File: src/rtl/pwm_pkg.sv
// ---------------------------------------------------------------------------
// pwm_pkg
// Shared types and helpers for the PWM width meter.
//   meter_state_t : frame FSM states (IDLE, MEASURE, DRAIN)
//   cnt_max()     : saturation value of an unsigned counter of a given width
// ---------------------------------------------------------------------------
package pwm_pkg;

  typedef enum logic [1:0] {
    IDLE    = 2'd0,
    MEASURE = 2'd1,
    DRAIN   = 2'd2
  } meter_state_t;

  // Largest value representable in dwidth unsigned bits.
  function automatic int unsigned cnt_max(input int unsigned dwidth);
    return (32'd1 << dwidth) - 32'd1;
  endfunction

endpackage

File: src/rtl/pwm_chan_counter.sv
// ---------------------------------------------------------------------------
// pwm_chan_counter
// Saturating high-time counter for one PWM channel.
// Ports:
//   i_clk      : counter clock
//   i_rst      : synchronous active-high reset
//   i_load     : frame start; count restarts at the current channel level
//   i_en       : measuring window active (accumulate while i_level is high)
//   i_final    : last sampled cycle of a timed-out window
//   i_level    : channel PWM level
//   o_cnt_nxt  : value the count takes at the next edge
//   o_sat_nxt  : value the saturation flag takes at the next edge
// The next-state values are exported so the parent can snapshot the result
// in the same cycle the window closes, including that cycle's sample.
// ---------------------------------------------------------------------------
module pwm_chan_counter
  import pwm_pkg::*;
#(
  parameter int DWIDTH = 8
) (
  input  logic              i_clk,
  input  logic              i_rst,
  input  logic              i_load,
  input  logic              i_en,
  input  logic              i_final,
  input  logic              i_level,
  output logic [DWIDTH-1:0] o_cnt_nxt,
  output logic              o_sat_nxt
);

  localparam logic [DWIDTH-1:0] CNT_MAX = DWIDTH'(cnt_max(DWIDTH));
  localparam logic [DWIDTH-1:0] D_ZERO  = {DWIDTH{1'b0}};
  localparam logic [DWIDTH-1:0] D_ONE   = {{(DWIDTH-1){1'b0}}, 1'b1};

  logic [DWIDTH-1:0] r_cnt;
  logic              r_sat;
  logic [DWIDTH-1:0] w_cnt_nxt;
  logic              w_sat_nxt;

  // Next count / saturation flag from load, enable and the current level.
  always_comb begin
    w_cnt_nxt = r_cnt;
    w_sat_nxt = r_sat;
    if (i_load) begin
      // The frame-start cycle is itself a sample.
      w_cnt_nxt = {{(DWIDTH-1){1'b0}}, i_level};
      w_sat_nxt = 1'b0;
    end else if (i_en && i_level) begin
      if (r_cnt == CNT_MAX) begin
        w_cnt_nxt = r_cnt;
        w_sat_nxt = 1'b1;
      end else begin
        w_cnt_nxt = r_cnt + D_ONE;
        // Still high when the window times out: the true width is unknown.
        w_sat_nxt = r_sat | i_final;
      end
    end else begin
      w_cnt_nxt = r_cnt;
      w_sat_nxt = r_sat;
    end
  end

  // Count and saturation registers.
  always_ff @(posedge i_clk) begin
    if (i_rst) begin
      r_cnt <= D_ZERO;
      r_sat <= 1'b0;
    end else begin
      r_cnt <= w_cnt_nxt;
      r_sat <= w_sat_nxt;
    end
  end

  assign o_cnt_nxt = w_cnt_nxt;
  assign o_sat_nxt = w_sat_nxt;

endmodule

File: src/rtl/pwm_width_meter.sv
// ---------------------------------------------------------------------------
// pwm_width_meter
// Measures, per hsync frame, how many clock cycles each PWM channel is high,
// then streams the STAGE results out one channel per valid/ready beat.
// Ports:
//   clkforcounter : PWM counter clock
//   rst           : synchronous active-high reset
//   hsync         : frame start from the PWM stage
//   pwm_in        : channel levels, pwm_in[k] is channel k
//   res_valid     : result beat valid
//   res_ready     : consumer accepts a beat when res_valid & res_ready
//   res_data      : high-cycle count of channel res_idx
//   res_idx       : channel index of the current beat
//   res_sat       : count of channel res_idx saturated or timed out
//   frame_done    : one-cycle pulse after the last beat is accepted
//   overrun       : sticky, hsync seen while results were draining
// ---------------------------------------------------------------------------
module pwm_width_meter
  import pwm_pkg::*;
#(
  parameter  int STAGE  = 8,
  parameter  int DWIDTH = 8,
  localparam int IWIDTH = $clog2(STAGE)
) (
  input  logic              clkforcounter,
  input  logic              rst,
  input  logic              hsync,
  input  logic [0:STAGE-1]  pwm_in,
  output logic              res_valid,
  input  logic              res_ready,
  output logic [DWIDTH-1:0] res_data,
  output logic [IWIDTH-1:0] res_idx,
  output logic              res_sat,
  output logic              frame_done,
  output logic              overrun
);

  localparam logic [DWIDTH-1:0] CNT_MAX  = DWIDTH'(cnt_max(DWIDTH));
  localparam logic [DWIDTH-1:0] D_ZERO   = {DWIDTH{1'b0}};
  localparam logic [DWIDTH-1:0] D_ONE    = {{(DWIDTH-1){1'b0}}, 1'b1};
  localparam logic [IWIDTH-1:0] I_ZERO   = {IWIDTH{1'b0}};
  localparam logic [IWIDTH-1:0] I_ONE    = {{(IWIDTH-1){1'b0}}, 1'b1};
  localparam logic [IWIDTH-1:0] LAST_IDX = IWIDTH'(STAGE - 1);

  meter_state_t      r_state;
  logic [DWIDTH-1:0] r_wcnt;
  logic [DWIDTH-1:0] r_res_cnt [STAGE];
  logic [STAGE-1:0]  r_res_sat;
  logic              r_valid;
  logic [DWIDTH-1:0] r_data;
  logic [IWIDTH-1:0] r_idx;
  logic              r_sat;
  logic              r_frame_done;
  logic              r_overrun;

  logic              w_load;
  logic              w_meas_en;
  logic              w_timeout;
  logic              w_exit;
  logic              w_accept;
  logic              w_last;
  logic [DWIDTH-1:0] w_wcnt_inc;
  logic [IWIDTH-1:0] w_idx_inc;
  logic [DWIDTH-1:0] w_cnt_nxt [STAGE];
  logic [STAGE-1:0]  w_sat_nxt;

  // Per-state control strobes for the counters and the FSM.
  always_comb begin
    w_load     = 1'b0;
    w_meas_en  = 1'b0;
    w_timeout  = 1'b0;
    w_exit     = 1'b0;
    w_accept   = 1'b0;
    w_last     = 1'b0;
    w_wcnt_inc = r_wcnt + D_ONE;
    w_idx_inc  = r_idx + I_ONE;
    case (r_state)
      IDLE: begin
        w_load = hsync;
      end
      MEASURE: begin
        if (hsync) begin
          // Restart: the partial frame is thrown away.
          w_load = 1'b1;
        end else begin
          w_meas_en = 1'b1;
          // The hsync cycle is sample 1 and leaves wcnt at 0, so the window
          // closes on the cycle that brings wcnt to CNT_MAX, i.e. after
          // CNT_MAX+1 sampled cycles in total.
          w_timeout = (w_wcnt_inc == CNT_MAX);
          w_exit    = w_timeout || (pwm_in == {STAGE{1'b0}});
        end
      end
      DRAIN: begin
        w_accept = r_valid && res_ready;
        w_last   = w_accept && (r_idx == LAST_IDX);
      end
      default: begin
        w_load = 1'b0;
      end
    endcase
  end

  for (genvar k = 0; k < STAGE; k++) begin : g_chan
    pwm_chan_counter #(
      .DWIDTH (DWIDTH)
    ) u_chan_counter (
      .i_clk     (clkforcounter),
      .i_rst     (rst),
      .i_load    (w_load),
      .i_en      (w_meas_en),
      .i_final   (w_timeout),
      .i_level   (pwm_in[k]),
      .o_cnt_nxt (w_cnt_nxt[k]),
      .o_sat_nxt (w_sat_nxt[k])
    );
  end

  // Frame FSM, window counter, result snapshot and output beat registers.
  always_ff @(posedge clkforcounter) begin
    if (rst) begin
      r_state      <= IDLE;
      r_wcnt       <= D_ZERO;
      for (int k = 0; k < STAGE; k++) begin
        r_res_cnt[k] <= D_ZERO;
      end
      r_res_sat    <= {STAGE{1'b0}};
      r_valid      <= 1'b0;
      r_data       <= D_ZERO;
      r_idx        <= I_ZERO;
      r_sat        <= 1'b0;
      r_frame_done <= 1'b0;
      r_overrun    <= 1'b0;
    end else begin
      r_frame_done <= 1'b0;
      case (r_state)
        IDLE: begin
          if (hsync) begin
            r_state <= MEASURE;
            r_wcnt  <= D_ZERO;
          end
        end
        MEASURE: begin
          if (hsync) begin
            r_wcnt <= D_ZERO;
          end else if (w_exit) begin
            r_state <= DRAIN;
            for (int k = 0; k < STAGE; k++) begin
              r_res_cnt[k] <= w_cnt_nxt[k];
            end
            r_res_sat <= w_sat_nxt;
            // Beat 0 comes straight from the snapshot values.
            r_valid   <= 1'b1;
            r_idx     <= I_ZERO;
            r_data    <= w_cnt_nxt[0];
            r_sat     <= w_sat_nxt[0];
          end else begin
            r_wcnt <= w_wcnt_inc;
          end
        end
        DRAIN: begin
          // A new frame cannot be measured while results are pending.
          if (hsync) begin
            r_overrun <= 1'b1;
          end
          if (w_last) begin
            r_state      <= IDLE;
            r_valid      <= 1'b0;
            r_idx        <= I_ZERO;
            r_data       <= D_ZERO;
            r_sat        <= 1'b0;
            r_frame_done <= 1'b1;
          end else if (w_accept) begin
            r_idx  <= w_idx_inc;
            r_data <= r_res_cnt[w_idx_inc];
            r_sat  <= r_res_sat[w_idx_inc];
          end
        end
        default: begin
          r_state <= IDLE;
        end
      endcase
    end
  end

  assign res_valid  = r_valid;
  assign res_data   = r_data;
  assign res_idx    = r_idx;
  assign res_sat    = r_sat;
  assign frame_done = r_frame_done;
  assign overrun    = r_overrun;

endmodule
File: config.mk
export PLATFORM = ihp-sg13g2
export DESIGN_NAME = pwm_width_meter
export DESIGN_NICKNAME = d
export VERILOG_FILES = /design/src/rtl/pwm_pkg.sv /design/src/rtl/pwm_chan_counter.sv /design/src/rtl/pwm_width_meter.sv
export SDC_FILE = /design/constraint.sdc
export NUM_CORES = 1
export LEC_CHECK = 0
export ABC_AREA = 1
export BUFFER_PORTS_ARGS = -buffer_cell sg13g2_buf_2
export CAP_MARGIN = 40
export CORE_ASPECT_RATIO = 0.6
export CORE_MARGIN = 20
export CORE_UTILIZATION = 30
export CTS_CLUSTER_DIAMETER = 100
export DETAILED_ROUTE_END_ITERATION = 10
export MAX_ROUTING_LAYER = Metal4
export PLACE_DENSITY = 0.57
export SYNTH_ARGS = -nofsm -noshare
export SYNTH_HDL_FRONTEND = slang
export SYNTH_HIERARCHICAL = 1
export SYNTH_SLANG_ARGS = --single-unit
export TNS_END_PERCENT = 20
File: constraint.sdc
create_clock -name clkforcounter -period 2.7 [get_ports clkforcounter]
set_clock_uncertainty 0.05 [all_clocks]
set_input_delay 0.27 -clock clkforcounter [delete_from_list [all_inputs] [get_ports clkforcounter]]
set_output_delay 0.27 -clock clkforcounter [all_outputs]
set_load 0.01 [all_outputs]
## Word level (Yosys, flattened, before mapping)

Memory sizes are Yosys's and may differ from the RTL's.
Index checks and enable logic that the tools add are counted.
Widths: inputs -> output; s select.

| cells by class | value |
|---|---|
| equal/unequal tests | 18 |
| mux-type cells | 104 |
| add/subtract/negate cells | 10 |
| bitwise gates (word level) | 18 |
| reductions and logical operators | 22 |
| $lt $le $gt $ge | 1 |

Operators by type and width:

| kind | count |
|---|---|
| $mux 8 | 39 |
| $add 8x1->8 const B | 9 |
| $eq 8x8->1 const B | 9 |
| $mux 1 | 49 |
| $pmux 8 s2 | 2 |
| $or 1x1->1 | 16 |
| $mux 3 | 4 |
| $reduce_and 4->1 | 3 |
| $logic_and 1x1->1 | 10 |
| $logic_not 8->1 | 1 |
| $mux 2 | 4 |
| $ne 2x2->1 const B | 4 |
| $ne 3x3->1 const B | 2 |
| $pmux 1 s2 | 3 |
| $pmux 2 s3 | 1 |
| $pmux 3 s2 | 1 |
| $reduce_and 3->1 | 2 |
| $lt 3x4->1 const B | 1 |
| $reduce_bool 2->1 | 2 |
| $add 3x1->3 const B | 1 |
| $bmux 1 s3 | 1 |
| $eq 3x3->1 const B | 1 |
| $eq 2x1->1 const B | 1 |
| $eq 2x2->1 const B | 1 |
| other kinds (5) | 6 |

| storage, ports and cells | value |
|---|---|
| output and inout bits | 15 |
| bits in writable memories | 64 |
| input port bits | 12 |
| bits in registers | 105 |
| memories | 1 |
| logic and storage cells | 199 |

Memory list:

| memory | words | width | rd ports | clocked after Yosys merged registers in | write ports | RTL line | RTL |
|---|---|---|---|---|---|---|---|
| r_res_cnt | 8 | 8 | 1 | 0 | 8 | pwm_width_meter.sv:47 | `logic [DWIDTH-1:0] r_res_cnt [STAGE];` |

## Logic depth before layout (Yosys ltp)

Gate-level depths: netlist of run 1.

| logic depth | value |
|---|---|
| word-level depth | 11 |
| gate-level depth with buffers | 13 |
| gate-level depth less buffers | 13 |

## Modules after synthesis

Netlist of run 1, hierarchy kept.

Modules (own cells, without submodules):

| module | instances | seq. area each (um^2) | cells each | area each (um^2) |
|---|---|---|---|---|
| pwm_width_meter | 1 | 4751.9 | 567 | 8958.1 |
| pwm_chan_counter | 8 | 440.9 | 75 | 985.2 |

## Least setup slack after synthesis of run 1

No wires, ideal clock.

| timing path | value |
|---|---|
| path kind | input port to flip-flop |
| start | in hsync |
| end | reg r_data[0] (netlist: res_data[0]) |
| path slack | 0.323 ns |
| stages | 8 |
| arrival time | 2.204 ns |
| buffers on the path | 0 |
| setup time | 0.123 ns |
| required time | 2.527 ns |
| cells stage by stage | inv_1 nor2_1 inv_1 o21ai_1 nor2_1 nor2_1 a22oi_1 a21oi_1 |

RTL lines:

| element | RTL line | RTL |
|---|---|---|
| start: declaration | pwm_width_meter.sv:27 | `input logic hsync,` |
| end signal: assignment | pwm_width_meter.sv:155 | `r_data <= w_cnt_nxt[0];` |
| end signal: assignment | pwm_width_meter.sv:175 | `r_data <= r_res_cnt[w_idx_inc];` |
| end: declaration | pwm_width_meter.sv:50 | `logic [DWIDTH-1:0] r_data;` |

==> results of run 1 <==
[power groups by stage]
| stage | Sequential [mW] | Clock, mW | Combinational [mW] |
|---|---|---|---|
| floorplan | 3.44 | 0 | 0.104 |
| global placement | 3.44 | 0 | 0.152 |
| detailed placement | 3.44 | 0 | 0.152 |
| CTS | 3.42 | 3.67 | 0.153 |
| global route | 3.42 | 3.78 | 0.178 |
| finish | 3.42 | 3.64 | 0.155 |
[per-stage QoR]
stage | setup WS, ns | instances | power, mW | area [µm²]
3_3_place_gp | 0.6783 | 1389 | 3.595 | 18080
6_report | 0.7546 | 1447 | 7.213 | 20350
5_1_grt | 0.4678 | 1447 | 7.378 | 20350
2_1_floorplan | 0.3228 | 1327 | 3.546 | 18000
4_1_cts | 0.6925 | 1447 | 7.246 | 20350
3_5_place_dp | 0.6118 | 1389 | 3.595 | 18080
[layout make-up]
type	count	share of cell area, %
tie	169	6.026
clock inverter	9	0.2407
inverter	207	5.678
sequential	169	40.68
timing repair buffer	90	3.503
clock buffer	49	10.92
multi-input combinational	754	32.96
[worst min path at each step]
stage / to / from / slack [ns] / cells after the start
after global routing: overrun / hsync / 0.12 / 3
after detailed placement: overrun / overrun / 0.23 / 2
after floorplan: r_res_cnt[3][5] / r_res_cnt[3][5] / 0.21 / 2
final: overrun / hsync / 0.14 / 3
after global placement: overrun / overrun / 0.23 / 2
after CTS: overrun / hsync / 0.12 / 3
[Yosys cell counts]
cell / number / area, µm²
buf_16: 8 / 362.9
a21oi_1: 39 / 353.8
a21oi_2: 8 / 116.1
tiehi: 9 / 65.32
dfrbpq_1: 169 / 8279
nor3_1: 54 / 489.9
nand2_2: 40 / 435.5
inv_2: 13 / 94.35
a22oi_1: 38 / 412.2
buf_2: 1 / 9.072
nor2b_2: 2 / 25.40
inv_4: 1 / 10.89
xnor2_1: 1 / 14.52
buf_1: 7 / 50.80
and2_1: 25 / 226.8
a21o_1: 1 / 12.70
nor4_1: 2 / 21.77
nor2_2: 34 / 370.1
xor2_1: 16 / 232.2
nand2_1: 185 / 1343
nand3_1: 44 / 399.2
inv_1: 193 / 1051
buf_4: 8 / 116.1
nand4_1: 3 / 32.66
nor3_2: 9 / 147.0
o21ai_1: 92 / 834.6
buf_8: 4 / 94.35
nor2_1: 129 / 936.2
nand2b_1: 9 / 81.65
nor2b_1: 20 / 181.4
a221oi_1: 1 / 14.52
and3_1: 2 / 25.40
[state kept, by name, summed over array words and instances, names as in the netlist]
name	count
frame_done	1
res_sat	1
r_res_sat	8
res_idx	3
g_chan.u_chan_counter/r_cnt	64
res_data	8
res_valid	1
g_chan.u_chan_counter/r_sat	8
r_state	2
r_res_cnt	64
r_wcnt	8
overrun	1
[cells by family (layout without fill, tap and decap cells)]
group | Yosys count | in the layout | share of synthesized area, %
xor+xnor | 17 | 17 | 1.465
buf+inv | 235 | 355 | 10.62
compound gates | 179 | 179 | 10.36
simple gates | 558 | 558 | 28.00
flops | 169 | 169 | 49.16
other cells | 9 | 169 | 0.3879
[worst max-delay path: stages (launching register included)]
cell and delay (ns):
dfrbpq_1 0.17, nor2b_2 0.12, nand2_1 0.17, inv_4 0.07
buf_1 0.15, buf_1 0.26, nand2_2 0.13, nor2_2 0.16
nand3_1 0.17, nor2_2 0.08, nor2_1 0.06, nor2_1 0.10
inv_1 0.06, o21ai_1 0.08
[metal layers]
| layer | global-route usage, % | vias up | share of wire, % |
|---|---|---|---|
| Metal1 | - | 4177 | - |
| Metal2 | 10.80 | 3370 | 42 |
| Metal3 | 12.18 | 66 | 57 |
| Metal4 | 0 | 0 | 0.84 |
| Metal5 | - | - | 0 |
==> flow_summary_export.csv, run 1 <==
group,metric,value,unit
layout,n_fill_cell,3503,
sta,fin_crit,1.945,ns
drt,detail_route.vias_per_cell,5.261,
layout,post-route-util,37.53,%
synthesis,syn-cell-area,16840,µm²
synthesis,synth_cells,1167,
floorplanning,die_h,223.5,µm
setup_path,timing.rr.start,"r_state[0]",
pwr,internal_power,6.087,mW
clock_tree,cts.clk_slew.worst_paths,0.02,ns
setup_path,rr_endpoint,"r_res_cnt[3][7]",
clock_tree,ctsHoldBuffers,0,
clock_tree,cts_resized,0,
pwr,p_leak,2211,nW
status,failed_checks,"max-fanout violations",
synthesis,seq_area_frac_synth,49.16,%
global_routing,grt_antenna_before_repair,0,
floorplanning,fp-row-count,47,
floorplanning,dieArea,77310,µm²
layout,final_common_cell,"inv_1",
place,port_buffers,26,
sta,drv_slew,0,
layout,ff_latch_area,8279,µm²
pwr,seq_power_share,47.4,%
sta,timing.fmax,0.5140,GHz
pwr,power_switching,1.123,mW
run,cap_violations,0,
global_routing,grt_max_degree,17,
floorplanning,initial_core_util,31.05,%
pwr,pwr-share-clk,50.4,%
global_routing,grt.overflow.total,0,
setup_path,worstSetupPathType,"reg -> reg",
clock_tree,clockBufferDepth,3,
drt,dr_wl_metal4,285,µm
drt,routedLengthmetal2,14.49,mm
setup_path,cp-endpoint,"r_res_cnt[3][7]",
setup_path,path_max_fanout,6,
global_routing,grtUsageTotal,8.028,%
synthesis,synth_cell_types,32,
clock_tree,cts_tree,"done",
sta,setup_tns,0,ns
sta,hold_viol,0,
layout,nets,1452,
sta,whs,0.1352,ns
synthesis,ys_warn_count,11,
drt,wl_per_cell,23.57,µm
sta,drv_fanout,1,
drt,drc,0,
floorplanning,io_pins,27,
synthesis,synth-seq-cells,169,
sta,rsz0062_at_grt,"no",
place,place_congestion,0.5874,
floorplanning,taps,0,
pwr,p_per_area,354.4,nW/µm²
setup_path,cp-startpoint,"r_state[0]",
setup_path,critPathRequiredTime,2.81,ns
place,hpwl,27.44,mm
drt,wl_metal3,19.33,mm
setup_path,critPathLaunchType,"flop",
setup_path,reg2reg_depth,13,
floorplanning,die_w,345.9,µm
drt,firstDrtPassIters,4,
clock_tree,cts.sinks,169,
clock_tree,clockRootBuffer,"buf_16",
pwr,peakVddDrop,4553,µV
setup_path,r2r_slack,0.75,ns
layout,layout-drive-gt1-share,13.06,%
drt,vias,7613,
layout,diodes,0,
synthesis,synth.avg_cell_area,14.43,µm²
clock_tree,cts_setup_buffers,0,
layout,final_cell_mix,"inv_1, nand2_1, dfrbpq_1, tiehi, nor2_1",
sta,worst_slew_pin_slew,0.4253,ns
pwr,p_comb_share,2.2,%
drt,ant_nets,0,
sta,relSlewSlack,83.04,%
global_routing,grt_pass1_wl,52.61,mm
clock_tree,clk_latency,0.29,ns
layout,multi_input_area,6708,µm²
global_routing,grt_pass1_vias,8315,
drt,finalWirelength,34.11,mm
floorplanning,core_area,54240,µm²
worst_hold_path,hold_class,"in -> reg",
clock_tree,cts_buffers,49,
drt,dr.first_iter.drc_count,238,
sta,period_share,72.05,%
status,outcome,"complete, but fails checks",
sta,setup_viol,0,
layout,area_growth,20.86,%
clock_tree,cts_max_level,5,
setup_path,crit_path_end_kind,"flop",
pwr,power.share.switching,15.57,%
setup_path,arrival,2.06,ns
No activity file was read; power rests on OpenSTA's default activity.
==> inputs of run 2 (changes only) <==
==> constraint.sdc (replaced) <==
create_clock -name clkforcounter -period 1.9 [get_ports clkforcounter]
set_clock_uncertainty 0.05 [all_clocks]
set_input_delay 0.19 -clock clkforcounter [delete_from_list [all_inputs] [get_ports clkforcounter]]
set_output_delay 0.19 -clock clkforcounter [all_outputs]
set_load 0.01 [all_outputs]
==> run 2 against run 1 <==
Effect of this change: the flow still finishes with violations (max-fanout violations); non-clock buffer count rose by 6; combinational power rose by 45%; largest cell class unchanged; highest routed layer unchanged; largest power group unchanged; critical endpoint is now r_res_cnt[4][2]; utilization rose by 0.11 points; final area rose by 0.29%; power rose by 42%; first-iteration DRC count rose by 2.5%; global-route usage rose by 0.27 points; register-to-register slack got worse by 0.59 ns; sequential share of layout area fell by 0.12 points.
==> flow_summary_export.csv, run 2 (synthesized netlist as in run 1, its figures left out) <==
group,metric,value,unit
layout,largestRegisters,"g_chan.u_chan_counter/r_cnt x64, r_res_cnt x64",
floorplanning,io_pins,27,
sta,setup_viol,0,
clock_tree,cts_tree,"done",
sta,hold_viol,0,
drt,wl_per_cell,24.08,µm
layout,area_growth,21.21,%
setup_path,critPathLaunchType,"flop",
drt,routedLengthmetal2,14.56,mm
floorplanning,dieArea,77310,µm²
layout,layout-drive-gt1-share,13.35,%
setup_path,critPathRequiredTime,2.01,ns
drt,firstDrtPassIters,4,
drt,finalWirelength,34.99,mm
pwr,p_per_area,502.7,nW/µm²
global_routing,grt_pass1_vias,8384,
setup_path,crit_top_cell,"nand2_2",
place,placed_cells,1393,
place,port_buffers,26,
floorplanning,initial_core_util,31.05,%
setup_path,crit_path_top_delay_cell,"dfrbpq_1",
sta,timing.fmax,0.5766,GHz
layout,multi_input_area,6711,µm²
sta,relSlewSlack,82.67,%
drt,dr.first_iter.drc_count,244,
sta,drv_slew,0,
floorplanning,taps,0,
setup_path,path_cells,"nand2_2 -> nor2_2 -> nand3_1 -> nand2_1 -> nand2_2 -> nand3_1 -> nand2_2 -> nor2_2 -> buf_4 -> buf_1 -> nand2_1 -> o21ai_1",
sta,fin_crit,1.734,ns
setup_path,cp_top_family,"simple AND/OR/NAND/NOR gates",
run,cap_violations,0,
setup_path,critPathMaxStageDelay,0.22,ns
setup_path,crit_path_end_kind,"flop",
sta,period_share,91.28,%
layout,nets,1458,
status,outcome,"complete, but fails checks",
clock_tree,cts.sinks,169,
global_routing,grt_antenna_before_repair,0,
clock_tree,clockRootBuffer,"buf_16",
setup_path,cp.depth,12,
drt,ant_nets,0,
global_routing,grtUsageTotal,8.302,%
floorplanning,fp-row-count,47,
setup_path,arrival,1.85,ns
clock_tree,ctsHoldBuffers,0,
setup_path,reg2reg_depth,12,
drt,drc,0,
global_routing,grt_max_degree,17,
clock_tree,clk_latency,0.30,ns
worst_hold_path,worstHoldPathCells,3,
clock_tree,clockBufferDepth,3,
drt,dr_wl_metal4,438,µm
layout,diodes,0,
place,hpwl,28.14,mm
layout,final_common_cell,"inv_1",
drt,wl_metal3,19.99,mm
sta,setup_tns,0,ns
pwr,p_leak,2213,nW
layout,ff_latch_area,8279,µm²
setup_path,worstSetupPathType,"reg -> reg",
drt,detail_route.vias_per_cell,5.289,
floorplanning,die_w,345.9,µm
worst_hold_path,hold_class,"in -> reg",
floorplanning,die_h,223.5,µm
setup_path,crit_buf_inv,2,
sta,rsz0062_at_grt,"no",
clock_tree,cts_buffers,49,
sta,drv_fanout,1,
pwr,peakVddDrop,9571,µV
clock_tree,cts.clk_slew.worst_paths,0.02,ns
layout,fin_cells,1453,
layout,final_cell_mix,"inv_1, nand2_1, dfrbpq_1, tiehi, nor2_1",
place,place_congestion,0.5765,
pwr,finalPower,10.26,mW
floorplanning,core_area,54240,µm²
layout,n_fill_cell,3462,
global_routing,grt_pass1_wl,53.61,mm
clock_tree,cts_max_level,5,
setup_path,path_max_fanout,8,
global_routing,grt.overflow.total,0,
sta,worst_slew_pin_slew,0.4346,ns
status,failed_checks,"max-fanout violations",
drt,vias,7685,
run 2: cell types whose count changed in the layout (fill, tap and decap cells not counted), sizes merged:
cell,before,now
buf,139,145
run 2: final cells by class:
cell class	instances	share of cell area [%]
timing repair buffer	96	3.769
clock inverter	9	0.2400
sequential	169	40.56
clock buffer	49	10.89
tie	169	6.008
multi-input combinational	754	32.88
inverter	207	5.662
run 2: worst min-delay path, cell delays in order:
cell and delay, ns:
buf_2 0.07, a21oi_1 0.08, nor2_1 0.03
run 2: final timing paths:
check            start              end  slack, ns
max reg2reg  r_wcnt[1]  r_res_cnt[4][2]       0.17
max          r_wcnt[1]  r_res_cnt[4][2]       0.17
min              hsync          overrun       0.06
min reg2reg    overrun          overrun       0.23
run 2: per-layer routing:
metal   vias up  part of all wire (%)  track usage, %
Metal1     4190                     -               -
Metal2     3410                    42           10.99
Metal3       85                    57           12.72
Metal4        0                   1.3         0.02182
Metal5        -                     0               -
run 2: metrics by stage:
| step | util (%) | hold WS, ns | setup WS [ns] | instance area (µm²) |
|---|---|---|---|---|
| after floorplan | - | 0.1959 | 0.2699 | 18010 |
| after global placement | 33.42 | 0.2275 | 0.1765 | 18130 |
| after detailed placement | 33.42 | 0.2264 | 0.1267 | 18130 |
| after CTS | 37.61 | 0.03028 | 0.1729 | 20400 |
| after global routing | 37.64 | 0.04049 | 0.008899 | 20410 |
| final | 37.64 | 0.05672 | 0.1657 | 20410 |
run 2: where the power goes:
| part | internal (mW) | switching (mW) | total, mW |
|---|---|---|---|
| Combinational | 0.0562 | 0.168 | 0.224 |
| Sequential | 4.85 | 0.0117 | 4.86 |
| Clock | 3.75 | 1.43 | 5.18 |
| Total | 8.65 | 1.61 | 10.3 |
run 2: repair_timing:
item,in CTS,in global routing
endpoints found under the setup margin,0,2
resized for setup,0,1
setup buffers,0,2
==> inputs of run 3 (changes only) <==
--- a/config.mk
+++ b/config.mk
@@ -5,9 +5,7 @@
 export SDC_FILE = /design/constraint.sdc
 export NUM_CORES = 1
 export LEC_CHECK = 0
-export ABC_AREA = 1
 export BUFFER_PORTS_ARGS = -buffer_cell sg13g2_buf_2
-export CAP_MARGIN = 40
 export CORE_ASPECT_RATIO = 0.6
 export CORE_MARGIN = 20
 export CORE_UTILIZATION = 30
==> run 3 against run 2 <==
Effect of this change: the run still ends with max-fanout violations unresolved; first-iteration DRC count grew 23%; register-to-register slack hardly changed; via count up 8.7%; clock-buffer cell count did not move; wire length rose by 5.8%; hold slack improved by 0.042 ns; utilization is 0.19 points lower; die area is 5.3% higher; fmax up 0.39%; largest cell class is now multi-input gates; highest routed layer unchanged.
==> flow_summary_export.csv, run 3 <==
group,metric,value,unit
status,outcome,"complete, but fails checks",
status,failed_checks,"max-fanout violations",
sta,worst_slew_pin_slew,0.3250,ns
global_routing,grt_max_degree,17,
synthesis,synthFlopType,"dfrbpq_1",
global_routing,grtUsageTotal,8.341,%
synthesis,synth_comb_area_leader,"simple AND/OR/NAND/NOR gates",
global_routing,grt_pass1_vias,8788,
global_routing,use_metal3,12.00,%
clock_tree,cts_tree,"done",
global_routing,grt-busiest-layer,"Metal3",
floorplanning,die_h,229.1,µm
floorplanning,die_w,355.2,µm
layout,final_cell_mix,"nand2_1, dfrbpq_1, tiehi",
sta,period_share,90.92,%
setup_path,path_cells,"nor2b_2 -> nand2b_2 -> inv_2 -> buf_2 -> buf_2 -> and4_2 -> nand4_1 -> mux2_1 -> nand2_1 -> a21oi_1",
synthesis,synth-seq-cells,169,
worst_hold_path,hold_class,"in -> reg",
setup_path,critPathMaxStageDelay,0.23,ns
layout,largestRegisters,"g_chan.u_chan_counter/r_cnt x64, r_res_cnt x64",
drt,dr_wl_metal4,519,µm
setup_path,crit_path_end_kind,"flop",
sta,rsz0062_at_grt,"no",
floorplanning,dieArea,81390,µm²
synthesis,synth_most_common_cell,"nand2_1",
setup_path,crit_path_top_delay_cell,"and4_2",
synthesis,synth_xor_area_share,0.7305,%
global_routing,metal4_usage,0,%
synthesis,synthSimpleGateAreaFrac,27.10,%
drt,dr.first_iter.drc_count,299,
place,dpl_worst_slack,0.06280,ns
layout,multi_input_area,8631,µm²
layout,nets,1407,
sta,layout_setup_ws,0.1724,ns
sta,drv_slew,0,
clock_tree,cts_max_level,5,
clock_tree,cts.sinks,169,
clock_tree,clockBufferDepth,3,
synthesis,synth_top_area_share,46.29,%
floorplanning,io_pins,27,
place,port_buffers,26,
setup_path,path_max_fanout,8,
global_routing,grt_antenna_before_repair,0,
synthesis,synth_compound_area_share,13.34,%
global_routing,use_metal2,11.96,%
drt,detail_route.vias_per_cell,5.960,
drt,ant_nets,0,
drt,finalWirelength,37.02,mm
setup_path,worstSetupPathType,"reg -> reg",
layout,area_growth,22.11,%
synthesis,seq_area_frac_synth,46.29,%
drt,firstDrtPassIters,5,
clock_tree,cts_buffers,49,
synthesis,netlist_top_cells_area,"dfrbpq_1, nand2_1, a21oi_1",
drt,wl_per_cell,26.40,µm
setup_path,critPathRequiredTime,2.02,ns
layout,n_fill_cell,3677,
layout,diodes,0,
clock_tree,cts.clk_slew.worst_paths,0.02,ns
synthesis,synth_cell_types,36,
synthesis,syn-cell-area,17880,µm²
setup_path,crit_top_cell,"buf_2",
drt,wl_metal3,20.38,mm
sta,setup_viol,0,
global_routing,grt.overflow.total,0,
sta,fin_crit,1.728,ns
clock_tree,ctsHoldBuffers,0,
floorplanning,core_area,58320,µm²
global_routing,grt_pass1_wl,57.02,mm
drt,vias,8356,
run,cap_violations,0,
drt,drc,0,
sta,hold_viol,0,
setup_path,critPathLaunchType,"flop",
layout,layout-drive-gt1-share,11.63,%
layout,final_common_cell,"nand2_1",
place,hpwl,29.24,mm
clock_tree,clockRootBuffer,"buf_16",
pwr,p_leak,2398,nW
floorplanning,initial_core_util,30.67,%
clock_tree,clk_latency,0.30,ns
floorplanning,fp-row-count,49,
drt,routedLengthmetal2,16.11,mm
sta,setup_tns,0,ns
setup_path,arrival,1.85,ns
pwr,p_per_area,469.7,nW/µm²
synthesis,synth.avg_cell_area,16.19,µm²
synthesis,synthTopCellsByCount,"nand2_1, dfrbpq_1, a21oi_1",
layout,ff_latch_area,8279,µm²
synthesis,yosysTopAreaCell,"dfrbpq_1",
sta,relSlewSlack,87.04,%
synthesis,synthMuxAreaShare,7.051,%
synthesis,ys_warn_count,11,
pwr,peakVddDrop,6779,µV
place,place_congestion,0.5731,
synthesis,synth_cells,1105,
sta,timing.fmax,0.5789,GHz
sta,drv_fanout,1,
floorplanning,taps,0,
==> run 3: changes by cell type in the layout (fill, tap and decap cells not counted), sizes merged, moves of 38 or more <==
cell,change
a21oi,+114
o21ai,-70
buf,+53
mux2,+38
nor2,-106
inv,-189
==> run 3: worst paths after layout <==
kind	startpoint	end	slack (ns)	cells past startpoint
max	r_state[0]	r_res_cnt[6][6]	0.17	10
min	hsync	overrun	0.1	3
max reg2reg	r_state[0]	r_res_cnt[6][6]	0.17	10
min reg2reg	overrun	overrun	0.23	2
==> run 3: critical path, delay by kind of cell, from the launching register on <==
family / cells / cell delay [ns]
compound gates: 1 / 0.06
simple gates: 5 / 0.73
flops: 1 / 0.21
buf+inv: 3 / 0.39
mux: 1 / 0.18
==> run 3: layer usage <==
layer | vias up | part of all wire [%]
Metal1 | 4455 | -
Metal2 | 3781 | 44
Metal3 | 120 | 55
Metal4 | 0 | 1.4
Metal5 | - | 0
==> run 3: cell type report <==
type | instances | share of cell area, %
Clock buffer | 49 | 10.18
Clock inverter | 9 | 0.2243
Inverter | 18 | 0.4570
Multi-Input combinational cell | 839 | 39.52
Sequential cell | 169 | 37.91
Tie cell | 169 | 5.616
Timing Repair Buffer | 149 | 6.090
==> run 3: cell families (layout without fill, tap and decap cells) <==
group | Yosys count | after routing
other | 9 | 169
and+or+nand+nor | 549 | 549
buffers and inverters | 88 | 225
AOI/OAI and AO/OA | 228 | 228
muxes | 53 | 53
xor gates and xnor gates | 9 | 9
DFF | 169 | 169
==> run 3: what timing repair did <==
action	CTS	global route
endpoints found under the setup margin	0	11
setup buffers	0	0
gates resized for setup	0	3
endpoints found under the hold margin	0	0
==> run 3: report_power, final <==
part / total, mW / internal, mW / switching, mW
clock: 5.16 / 3.75 / 1.41
combinational: 0.237 / 0.0678 / 0.169
sequential: 4.86 / 4.84 / 0.0123
total: 10.3 / 8.66 / 1.60
==> run 3: through the flow <==
step	utilization (%)	power, mW	hold slack (ns)	area (µm²)	cells
floorplan	-	5.035	0.1987	19050	1265
global placement	33.53	5.119	0.2298	19560	1344
detailed placement	33.53	5.121	0.2296	19560	1344
CTS	37.43	10.31	0.05920	21830	1402
global route	37.44	10.52	0.09042	21840	1402
finish	37.44	10.26	0.09842	21840	1402
